==> config.mk <==
export PLATFORM = ihp-sg13g2
export DESIGN_NAME = imem_loader
export DESIGN_NICKNAME = d
export VERILOG_FILES = /design/src/rtl/imem_loader.sv
export SDC_FILE = /design/constraint.sdc
export NUM_CORES = 1
export LEC_CHECK = 0
export BUFFER_PORTS_ARGS = -buffer_cell sg13g2_buf_1
export CAP_MARGIN = 20
export CORE_AREA = 20 20 116 119
export DETAILED_ROUTE_END_ITERATION = 7
export DIE_AREA = 0 0 136 139
export PLACE_DENSITY_LB_ADDON = 0.08
export SETUP_SLACK_MARGIN = 0.05
export SLEW_MARGIN = 20
export SYNTH_ARGS = -nofsm -noshare
export SYNTH_HDL_FRONTEND = slang
export SYNTH_SLANG_ARGS = --single-unit
export TNS_END_PERCENT = 1
==> constraint.sdc <==
create_clock -name i_clk -period 2.7 [get_ports i_clk]
set_clock_uncertainty 0.1 [all_clocks]
set_input_delay 0.54 -clock i_clk [delete_from_list [all_inputs] [get_ports i_clk]]
set_output_delay 0.54 -clock i_clk [all_outputs]
set_load 0.005 [all_outputs]
==> src/rtl/imem_loader.sv <==
// Instruction memory loader: receives a framed image (length, payload, checksum)
// over a valid/ready byte stream, writes the payload into memory and holds the core until a clean image lands.
module imem_loader #(
  parameter int                ADDR_W     = 8,
  parameter int                DATA_W     = 8,
  parameter logic [ADDR_W-1:0] START_ADDR = '0
) (
  input  logic              i_clk,
  input  logic              i_reset,      // asynchronous, active-low
  input  logic              i_start,
  input  logic              i_in_valid,
  input  logic [DATA_W-1:0] i_in_data,
  output logic              o_in_ready,
  output logic              o_mem_we,
  output logic [ADDR_W-1:0] o_mem_addr,
  output logic [DATA_W-1:0] o_mem_wdata,
  output logic              o_busy,
  output logic              o_done,
  output logic              o_error,
  output logic              o_cpu_hold,
  output logic [1:0]        o_state
);

  // Stream handshake: a byte moves on a rising edge where i_in_valid and
  // o_in_ready are both high; o_in_ready is registered and never depends on i_in_valid.
  typedef enum logic [1:0] {S_IDLE, S_LEN, S_DATA, S_CSUM} state_t;

  state_t              r_state;
  logic                r_in_ready;
  logic                r_busy;
  logic                r_done;
  logic                r_error;
  logic                r_cpu_hold;
  logic                r_mem_we;
  logic [ADDR_W-1:0]   r_mem_addr;
  logic [DATA_W-1:0]   r_mem_wdata;
  logic [ADDR_W-1:0]   r_ptr;
  logic [DATA_W-1:0]   r_sum;
  logic [DATA_W:0]     r_remaining;

  logic                w_xfer;
  logic [DATA_W-1:0]   w_sum_next;

  assign w_xfer     = i_in_valid & r_in_ready;
  assign w_sum_next = r_sum + i_in_data;

  always_ff @(posedge i_clk or negedge i_reset) begin
    if (!i_reset) begin
      r_state     <= S_IDLE;
      r_in_ready  <= 1'b0;
      r_busy      <= 1'b0;
      r_done      <= 1'b0;
      r_error     <= 1'b0;
      r_cpu_hold  <= 1'b1;
      r_mem_we    <= 1'b0;
      r_mem_addr  <= START_ADDR;
      r_mem_wdata <= '0;
      r_ptr       <= START_ADDR;
      r_sum       <= '0;
      r_remaining <= '0;
    end else begin
      r_mem_we <= 1'b0;
      case (r_state)
        S_IDLE: begin
          if (i_start) begin
            r_state    <= S_LEN;
            r_in_ready <= 1'b1;
            r_busy     <= 1'b1;
            r_done     <= 1'b0;
            r_error    <= 1'b0;
            r_cpu_hold <= 1'b1;
            r_sum      <= '0;
            r_ptr      <= START_ADDR;
          end
        end
        S_LEN: begin
          // A zero length byte stands for a full 2^DATA_W payload.
          if (w_xfer) begin
            r_remaining <= {(i_in_data == '0), i_in_data};
            r_sum       <= i_in_data;
            r_state     <= S_DATA;
          end
        end
        S_DATA: begin
          if (w_xfer) begin
            r_mem_we    <= 1'b1;
            r_mem_addr  <= r_ptr;
            r_mem_wdata <= i_in_data;
            r_ptr       <= r_ptr + ADDR_W'(1);
            r_sum       <= w_sum_next;
            r_remaining <= r_remaining - (DATA_W+1)'(1);
            if (r_remaining == (DATA_W+1)'(1)) r_state <= S_CSUM;
          end
        end
        S_CSUM: begin
          if (w_xfer) begin
            r_state    <= S_IDLE;
            r_in_ready <= 1'b0;
            r_busy     <= 1'b0;
            r_done     <= 1'b1;
            r_error    <= (w_sum_next != '0);
            r_cpu_hold <= (w_sum_next != '0);
          end
        end
        default: r_state <= S_IDLE;
      endcase
    end
  end

  assign o_in_ready  = r_in_ready;
  assign o_mem_we    = r_mem_we;
  assign o_mem_addr  = r_mem_addr;
  assign o_mem_wdata = r_mem_wdata;
  assign o_busy      = r_busy;
  assign o_done      = r_done;
  assign o_error     = r_error;
  assign o_cpu_hold  = r_cpu_hold;
  assign o_state     = r_state;

endmodule
==> results.py, run 1 <==
metrics = {
    "run_status": {
        "status": "completed",
    },
    "synthesis": {
        "yosys_warnings": 1,
        "ys_ff_latch": 48,
        "synth_xor_area_share_pct": 4.636,
        "yosys-mux-area-fraction_pct": 7.192,
        "syn_area_per_cell_um2": 15.84,
        "synth_top_cell_area_share_pct": 44.18,
        "yosysMostFrequentCell": "dfrbpq_1",
        "yosys_most_used_dff": "dfrbpq_1",
        "synthSimpleGateAreaFrac_pct": 20.38,
        "syn_area_um2": 5323,
        "synth_compound_area_share_pct": 16.08,
        "synth.distinct_cells": 32,
        "syn_nets": 348,
        "netlist_top_cells_count": "dfrbpq_1, o21ai_1, nand2_1",
        "yosys.area.top_type": "dfrbpq_1",
        "syn_inst": 336,
        "seq_area_frac_synth_pct": 44.18,
        "synth_comb_area_leader": "simple AND/OR/NAND/NOR gates",
        "yosys-top-cells-area": "dfrbpq_1, mux2_1, o21ai_1, nand2_1, a21oi_1",
    },
    "layout": {
        "seqCellArea_um2": 2351,
        "instances_no_fill": 387,
        "areaGrowthSynthToFinish_pct": 5.862,
        "drive_gt1_share_pct": 3.359,
        "nFillCells": 473,
        "nets": 401,
        "fin_util_pct": 62.43,
        "antennaDiodeCount": 0,
        "multi_input_area_um2": 2571,
    },
    "floorplan": {
        "dieWidth_um": 136,
        "taps": 0,
        "die_area_um2": 18900,
        "core-area_um2": 9027,
        "core.rowCount": 25,
        "start_util_pct": 58.97,
        "die_h_um": 139,
        "ios": 36,
    },
    "setup_path": {
        "required_ns": 2.71,
        "endpoint_kind": "flip-flop",
        "r2r_start": "o_state[1]",
        "cp_max_fo": 8,
        "reg2reg_depth": 8,
        "r2r_slack_ns": 0.98,
        "crit_type": "input port to flip-flop",
        "worst_ep_arrival_time_ns": 1.81,
        "startpoint_type": "input port",
        "r2r-end": "r_sum[3]",
    },
    "drt": {
        "drt.antenna.violating_nets": 0,
        "route.detailed.drc": 0,
        "drt_iter0_drc": 165,
        "drt_pass1_iterations": 4,
        "wl_per_cell_um": 24.66,
        "drt_wl_total_um": 9545,
        "routed-via-count": 2543,
        "viasPerCell": 6.571,
    },
    "timing": {
        "setup-tns-final_ns": 0,
        "slew-limit-headroom_pct": 86.94,
        "hold_viol": 0,
        "drv_slew": 0,
        "rsz0062_at_grt": "false",
        "hold_ws_ns": 0.2013,
        "drv_fanout": 0,
        "max_freq_mhz": 555.5,
        "finalCritPeriodShare_pct": 66.67,
        "finalSetupViolCount": 0,
        "tightest_slew_ns": 0.3275,
        "min_period_ns": 1.800,
    },
    "power": {
        "ir_drop_v": 0.002374,
        "finalPower_mw": 1.264,
        "p_leak_nw": 238.2,
        "p_per_area_nw_per_um2": 224.3,
    },
    "worst_hold_path": {
        "whs_path_depth": 2,
        "hold-path-endpoint": "o_mem_addr[0]",
        "hold_path.startpoint": "o_mem_addr[0]",
        "hold_class": "flip-flop to flip-flop",
    },
    "clock_network": {
        "cts_buffers": 9,
        "clk_path_buf_depth": 2,
        "cts_tree": "built",
        "cts_setup_buffers": 0,
        "clk_pin_slew_worst_paths_ns": 0.04,
        "cts_resized": 0,
        "cts-hold-fix-buffers": 0,
        "clk_latency_ns": 0.23,
        "cts.sinks": 48,
        "cts-root-buf": "buf_4",
        "cts_max_level": 3,
    },
    "placed_design": {
        "place_hpwl_um": 7466,
        "port_buffers": 35,
        "gp_congestion": 0.4733,
        "placed_cells": 378,
    },
    "global_route": {
        "grt_pass1_wl_um": 15340,
        "antenna_found_initial": 0,
        "grt_max_degree": 9,
        "grt-ovfl-total": 0,
        "grt_pass1_vias": 2540,
        "grtUsageTotal_pct": 7.085,
    },
    "flow_run": {
        "drv_cap": 0,
    },
}
## worst max-delay path: stages
cell      delay, ns
buf_1          0.13
a22oi_1        0.14
o21ai_1        0.15
buf_1          0.18
nand3_1        0.16
mux2_1         0.15
a221oi_1       0.20
a21o_1         0.15
## flip-flops by register name (all words and copies together) (netlist names)
signal and flops:
o_mem_wdata 8, o_done 1, r_ptr 8, o_mem_addr 8, o_state 2, r_remaining 9
o_error 1, r_sum 8, o_cpu_hold 1, o_busy 1, o_mem_we 1
## kinds of logic (layout without fill, tap and decap cells)
family,Yosys count,in the layout
simple gates,124,124
compound gates,84,84
flops,48,48
buf+inv,42,93
xor+xnor,17,17
mux,21,21
## per-layer routing
metal	global-route usage, %	vias up	wire, um
Metal3	11.88	50	4601
Metal1	-	1315	-
Metal5	0	-	0
Metal4	0.04861	0	261
Metal2	16.87	1178	4682
## cells in the final DEF, fill, tap and decap left out, drive strengths merged
master / instances
xnor2: 6
mux2: 21
dfrbpq: 48
nand4: 2
a22oi: 14
nand2b: 6
nor4: 8
nand3: 11
xor2: 11
and2: 8
a21o: 7
and4: 3
or3: 1
buf: 76
a221oi: 8
inv: 17
nor2: 24
nand3b: 1
o21ai: 35
nor3: 9
and3: 3
nor2b: 5
nand2: 32
or2: 10
or4: 1
a21oi: 20
## per-stage QoR
step	worst slack, ns	area, um^2
after detailed placement	0.6785	5505
after global routing	0.8113	5636
final	0.8999	5636
after global placement	0.7227	5505
after floorplan	1.004	5323
after CTS	0.9204	5636
## final cells by class
| class | count | area share [%] |
|---|---|---|
| Clock buffer | 9 | 2.318 |
| Timing Repair Buffer | 67 | 8.693 |
| Sequential cell | 48 | 41.73 |
| Multi-Input combinational cell | 246 | 45.62 |
| Inverter | 17 | 1.642 |
## worst max path at each step
stage	startpoint	cells past startpoint	slack (ns)	to
floorplan	i_in_data[6]	7	1.00	o_cpu_hold
global placement	i_in_data[5]	8	0.72	o_cpu_hold
detailed placement	i_in_data[5]	8	0.68	o_cpu_hold
CTS	i_in_data[5]	8	0.92	o_cpu_hold
global route	i_in_data[5]	8	0.81	o_cpu_hold
finish	i_in_data[1]	8	0.90	o_cpu_hold
## report_power, final
| part | internal, mW | switching (mW) |
|---|---|---|
| clock | 0.122 | 0.143 |
| combinational | 0.0191 | 0.0361 |
| sequential | 0.943 | 0.000000000149 |
Note: power is estimated with default switching activity, not from simulation.
==> inputs of run 2 (changes only) <==
--- a/config.mk
+++ b/config.mk
@@ -5,11 +5,12 @@
 export SDC_FILE = /design/constraint.sdc
 export NUM_CORES = 1
 export LEC_CHECK = 0
+export ABC_AREA = 1
 export BUFFER_PORTS_ARGS = -buffer_cell sg13g2_buf_1
 export CAP_MARGIN = 20
-export CORE_AREA = 20 20 116 119
+export CORE_AREA = 20 20 114 117
 export DETAILED_ROUTE_END_ITERATION = 7
-export DIE_AREA = 0 0 136 139
+export DIE_AREA = 0 0 134 137
 export PLACE_DENSITY_LB_ADDON = 0.08
 export SETUP_SLACK_MARGIN = 0.05
 export SLEW_MARGIN = 20
==> constraint.sdc (replaced) <==
create_clock -name i_clk -period 1.45 [get_ports i_clk]
set_clock_uncertainty 0.1 [all_clocks]
set_input_delay 0.29 -clock i_clk [delete_from_list [all_inputs] [get_ports i_clk]]
set_output_delay 0.29 -clock i_clk [all_outputs]
set_load 0.005 [all_outputs]
==> results.py, run 2 <==
metrics = {
    "setup_path": {
        "r2r_start": "r_sum[1]",
        "r2r-end": "o_cpu_hold",
        "crit_top_cell": "nand2_2",
        "worst-path-buf-inv": 0,
        "cp_slowest_cell": "dfrbpq_2",
        "worst_ep_arrival_time_ns": 1.30,
        "startpoint_type": "flip-flop",
        "crit_family": "simple AND/OR/NAND/NOR gates",
        "path_depth": 14,
        "cpPeakStageDelay_ns": 0.20,
        "r2r_slack_ns": 0.16,
        "path_cells": "nor2_2 -> o21ai_1 -> nand2_1 -> nand2_2 -> nand2_2 -> nand2_2 -> nand2_2 -> nand2_2 -> nand2_2 -> nand2_2 -> xor2_1 -> nor3_2 -> nand2_2 -> o21ai_1",
        "endpoint_kind": "flip-flop",
        "reg2reg_depth": 14,
        "crit_type": "flip-flop to flip-flop",
        "cp_max_fo": 3,
        "required_ns": 1.46,
    },
    "clock_network": {
        "cts_buffers": 9,
        "cts-root-buf": "buf_4",
        "cts-hold-fix-buffers": 0,
        "clk_latency_ns": 0.23,
        "cts_tree": "built",
        "clk_path_buf_depth": 2,
        "clk_pin_slew_worst_paths_ns": 0.05,
        "cts.sinks": 48,
        "cts_max_level": 3,
    },
    "power": {
        "p_leak_nw": 230.0,
        "ir_drop_v": 0.006187,
        "p_per_area_nw_per_um2": 453.8,
    },
    "flow_run": {
        "drv_cap": 0,
    },
    "timing": {
        "setup-tns-final_ns": 0,
        "rsz0062_at_grt": "true",
        "drv_fanout": 0,
        "max_freq_mhz": 772.9,
        "min_period_ns": 1.294,
        "finalSetupViolCount": 0,
        "tightest_slew_ns": 0.2285,
        "drv_slew": 0,
        "finalCritPeriodShare_pct": 89.23,
        "hold_viol": 0,
        "hold_ws_ns": 0.1876,
        "slew-limit-headroom_pct": 90.89,
    },
    "synthesis": {
        "syn_nets": 297,
        "yosysMostFrequentCell": "dfrbpq_1",
        "seq_area_frac_synth_pct": 52.86,
        "syn_area_um2": 4449,
        "netlist_top_cells_count": "dfrbpq_1, inv_1, nor2_1",
        "yosys-top-cells-area": "dfrbpq_1, nor2_1, a21oi_1, inv_1, o21ai_1",
        "yosys.area.top_type": "dfrbpq_1",
        "syn_area_per_cell_um2": 15.61,
        "synth_top_cell_area_share_pct": 52.86,
        "syn_inst": 285,
        "ys_ff_latch": 48,
        "synth.distinct_cells": 28,
        "yosys_most_used_dff": "dfrbpq_1",
        "yosys_warnings": 1,
    },
    "worst_hold_path": {
        "hold_path.startpoint": "o_mem_addr[0]",
        "whs_path_depth": 2,
        "hold-path-endpoint": "o_mem_addr[0]",
        "hold_class": "flip-flop to flip-flop",
    },
    "layout": {
        "areaGrowthSynthToFinish_pct": 14.76,
        "largest_reg_flops": 9,
        "nets": 374,
        "largest_register": "r_remaining",
        "final_common_cell": "buf_1",
        "instances_no_fill": 360,
        "drive_gt1_share_pct": 12.22,
        "final_cell_mix": "buf_1, dfrbpq_1, inv_1, nor2_1, a21oi_1",
        "antennaDiodeCount": 0,
        "fin_util_pct": 60.13,
    },
    "placed_design": {
        "place_hpwl_um": 6362,
        "placed_cells": 345,
        "port_buffers": 35,
        "gp_congestion": 0.4971,
    },
    "floorplan": {
        "die_h_um": 137,
        "ios": 36,
        "core.rowCount": 24,
        "die_area_um2": 18360,
        "taps": 0,
        "dieWidth_um": 134,
        "core-area_um2": 8491,
        "start_util_pct": 52.39,
    },
    "drt": {
        "wl_per_cell_um": 22.05,
        "routed-via-count": 2048,
        "drt_pass1_iterations": 4,
        "drt.antenna.violating_nets": 0,
        "drt_wl_total_um": 7939,
        "drt_iter0_drc": 100,
        "route.detailed.drc": 0,
        "viasPerCell": 5.689,
    },
    "run_status": {
        "status": "completed",
    },
    "global_route": {
        "grt_max_degree": 9,
        "grt_pass1_vias": 2221,
        "grt-ovfl-total": 0,
        "antenna_found_initial": 0,
        "grt_pass1_wl_um": 13140,
        "grtUsageTotal_pct": 6.353,
    },
}
run 2: timing repair:
| item | in CTS | in global routing |
|---|---|---|
| resized for setup | 0 | 4 |
| setup buffers | 0 | 6 |
| setup endpoints to repair | 0 | 5 |
run 2: metal layers:
layer	global-route usage, %	vias up	wire [um]
Metal5	0	-	0
Metal1	-	1119	-
Metal3	10.63	13	3759
Metal4	0	0	120
Metal2	15.24	916	4058
run 2: worst min-delay path: cells and delay by family, from the launching register on:
kind | cells | cell delay (ns)
AO/OA/AOI/OAI | 1 | 0.05
buffers and inverters | 1 | 0.03
flip-flops | 1 | 0.18
run 2: where the power goes:
part	internal, mW	switching (mW)	total (mW)
clock	0.228	0.272	0.500
combinational	0.0241	0.0491	0.0732
sequential	1.74	0	1.74
run 2: worst max path at each step:
stage | startpoint | endpoint
3_5_place_dp | i_in_data[1] | o_cpu_hold
2_1_floorplan | i_in_data[0] | o_cpu_hold
4_1_cts | r_sum[0] | o_cpu_hold
5_1_grt | r_sum[1] | r_sum[7]
3_3_place_gp | i_in_data[1] | o_cpu_hold
6_report | r_sum[1] | o_cpu_hold
run 2: stage by stage:
step / setup WS, ns / power (mW) / area [um^2]
6_report: 0.1561 / 2.317 / 5106
5_1_grt: 0.05033 / 2.381 / 5106
4_1_cts: 0.1109 / 2.337 / 5048
3_5_place_dp: -0.01919 / 1.839 / 4917
3_3_place_gp: 0.01130 / 1.839 / 4917
2_1_floorplan: 0.1175 / 1.792 / 4449
run 2: cell families after synthesis:
logic type,Yosys count,synth area share (%)
muxes,2,0.8157
DFF,48,52.86
xor gates and xnor gates,16,5.221
buffers and inverters,50,6.852
and+or+nand+nor,105,20.31
AOI/OAI and AO/OA,64,13.94
run 2: layout make-up:
class,instances,area (um^2)
fill,480,3386
sequential,48,2355
multi-input combinational,187,1804
timing repair buffer,73,569.7
inverter,43,246.8
clock buffer,9,130.6
==> inputs of run 3 (changes only) <==
--- a/config.mk
+++ b/config.mk
@@ -6,11 +6,11 @@
 export NUM_CORES = 1
 export LEC_CHECK = 0
 export ABC_AREA = 1
-export BUFFER_PORTS_ARGS = -buffer_cell sg13g2_buf_1
 export CAP_MARGIN = 20
-export CORE_AREA = 20 20 114 117
+export CORE_AREA = 20 20 111 114
 export DETAILED_ROUTE_END_ITERATION = 7
-export DIE_AREA = 0 0 134 137
+export DIE_AREA = 0 0 131 134
+export DONT_BUFFER_PORTS = 1
 export PLACE_DENSITY_LB_ADDON = 0.08
 export SETUP_SLACK_MARGIN = 0.05
 export SLEW_MARGIN = 20
==> results.py, run 3 (same netlist as run 2, synthesis figures left out) <==
metrics = {
    "run_status": {
        "status": "completed",
    },
    "setup_path": {
        "crit_type": "flip-flop to flip-flop",
        "reg2reg_depth": 14,
        "crit_path_start": "r_sum[0]",
        "required_ns": 1.45,
        "path_depth": 14,
        "cpPeakStageDelay_ns": 0.21,
        "endpoint_kind": "flip-flop",
        "setup.worst_path.end": "o_cpu_hold",
        "cp_slowest_cell": "dfrbpq_2",
        "crit_family": "simple AND/OR/NAND/NOR gates",
        "cp_max_fo": 3,
        "worst-path-buf-inv": 0,
        "worst_ep_arrival_time_ns": 1.35,
        "r2r_slack_ns": 0.10,
        "r2r-end": "o_cpu_hold",
        "path_cells": "nand2_2 -> o21ai_1 -> nand2_1 -> nand2_2 -> nand2_2 -> nand2_2 -> nand2_2 -> nand2_2 -> nand2_2 -> nand2_2 -> xor2_1 -> nor3_2 -> nand2_2 -> o21ai_1",
        "r2r_start": "r_sum[0]",
        "startpoint_type": "flip-flop",
        "crit_top_cell": "nand2_2",
    },
    "timing": {
        "max_freq_mhz": 741.9,
        "tightest_slew_ns": 0.2050,
        "finalCritPeriodShare_pct": 92.96,
        "slew-limit-headroom_pct": 91.82,
        "setup-tns-final_ns": 0,
        "drv_fanout": 0,
        "rsz0062_at_grt": "true",
        "min_period_ns": 1.348,
        "hold_viol": 0,
        "finalSetupViolCount": 0,
        "drv_slew": 0,
        "hold_ws_ns": 0.06366,
    },
    "layout": {
        "areaGrowthSynthToFinish_pct": 5.547,
        "final_cell_mix": "dfrbpq_1, inv_1, nor2_1, a21oi_1",
        "largest_register": "r_remaining",
        "drive_gt1_share_pct": 13.40,
        "nets": 320,
        "final_common_cell": "dfrbpq_1",
        "largest_reg_flops": 9,
        "antennaDiodeCount": 0,
        "nFillCells": 452,
    },
    "power": {
        "p_sw_share_pct": 12.46,
        "p_comb_share_pct": 1.4,
        "clockPowerShare_pct": 21.6,
        "p_switching_uw": 282.7,
        "power.internal_mw": 1.985,
        "seq_power_share_pct": 77.0,
        "ir_drop_v": 0.003398,
        "p_leak_nw": 239.8,
        "p_per_area_nw_per_um2": 483.0,
    },
    "drt": {
        "route.detailed.drc": 0,
        "drt_pass1_iterations": 4,
        "drt_wl_total_um": 7455,
        "viasPerCell": 6.193,
        "wl_per_cell_um": 24.36,
        "drt.antenna.violating_nets": 0,
        "drt_iter0_drc": 115,
        "routed-via-count": 1895,
    },
    "clock_network": {
        "cts_buffers": 9,
        "clk_latency_ns": 0.22,
        "cts_max_level": 3,
        "cts_setup_buffers": 0,
        "cts.sinks": 48,
        "cts-hold-fix-buffers": 0,
        "clk_pin_slew_worst_paths_ns": 0.05,
        "cts_tree": "built",
        "clk_path_buf_depth": 2,
        "cts_resized": 0,
        "cts-root-buf": "buf_4",
    },
    "floorplan": {
        "die_area_um2": 17550,
        "start_util_pct": 54.06,
        "ios": 36,
        "taps": 0,
        "dieWidth_um": 131,
        "core-area_um2": 8230,
        "die_h_um": 134,
        "core.rowCount": 24,
    },
    "flow_run": {
        "drv_cap": 0,
    },
    "global_route": {
        "antenna_found_initial": 0,
        "grt-ovfl-total": 0,
        "grt_pass1_wl_um": 12120,
        "grt_max_degree": 49,
        "grtUsageTotal_pct": 6.168,
        "grt_pass1_vias": 1998,
    },
    "worst_hold_path": {
        "hold_class": "input port to async pin",
    },
    "placed_design": {
        "place_hpwl_um": 5856,
        "port_buffers": 0,
        "gp_congestion": 0.5101,
    },
}
-- run 3: area by class of cell --
type / instances / area [um^2] / area share, %
flip-flops and latches: 48 / 2353 / 50.12
multi-input cells: 187 / 1804 / 38.41
repair buffers: 19 / 159.7 / 3.400
inverters: 43 / 248.6 / 5.294
clock buffers: 9 / 130.6 / 2.782
-- run 3: through the flow --
stage	area [um^2]	setup slack (ns)	instances	util [%]	total power [mW]
global placement	4545	0.04868	297	55.22	1.798
detailed placement	4545	0.01285	297	55.22	1.798
floorplan	4449	0.1175	285	-	1.792
finish	4696	0.1021	306	57.05	2.268
CTS	4676	0.06880	306	56.81	2.289
global route	4696	-0.01235	306	57.05	2.327
-- run 3: power by group through the flow --
stage | registers (mW) | logic [mW] | clock network (mW)
after detailed placement | 1.77 | 0.0314 | 0
after CTS | 1.74 | 0.0315 | 0.514
after global placement | 1.77 | 0.0306 | 0
after global routing | 1.74 | 0.0352 | 0.550
final | 1.75 | 0.0320 | 0.491
after floorplan | 1.77 | 0.0244 | 0
-- run 3: worst register-to-register path: stages (launching register included) --
cell	delay (ns)
dfrbpq_2	0.21
nand2_2	0.06
o21ai_1	0.13
nand2_1	0.09
nand2_2	0.05
nand2_2	0.05
nand2_2	0.04
nand2_2	0.05
nand2_2	0.05
nand2_2	0.05
nand2_2	0.05
xor2_1	0.10
nor3_2	0.11
nand2_2	0.06
o21ai_1	0.04
-- run 3: worst min path at each step --
stage,startpoint,endpoint
after floorplan,r_ptr[1],r_ptr[1]
after global placement,r_ptr[1],r_ptr[1]
after detailed placement,r_ptr[1],r_ptr[1]
after CTS,i_reset,r_ptr[6]
after global routing,i_reset,r_sum[5]
final,i_reset,r_sum[5]
-- run 3: metal layers --
metal / global-route usage [%] / routed length, um / up-vias
Metal1: - / - / 1012
Metal4: 0 / 105 / 0
Metal3: 10.03 / 3436 / 19
Metal2: 15.38 / 3912 / 864
Metal5: 0 / 0 / -
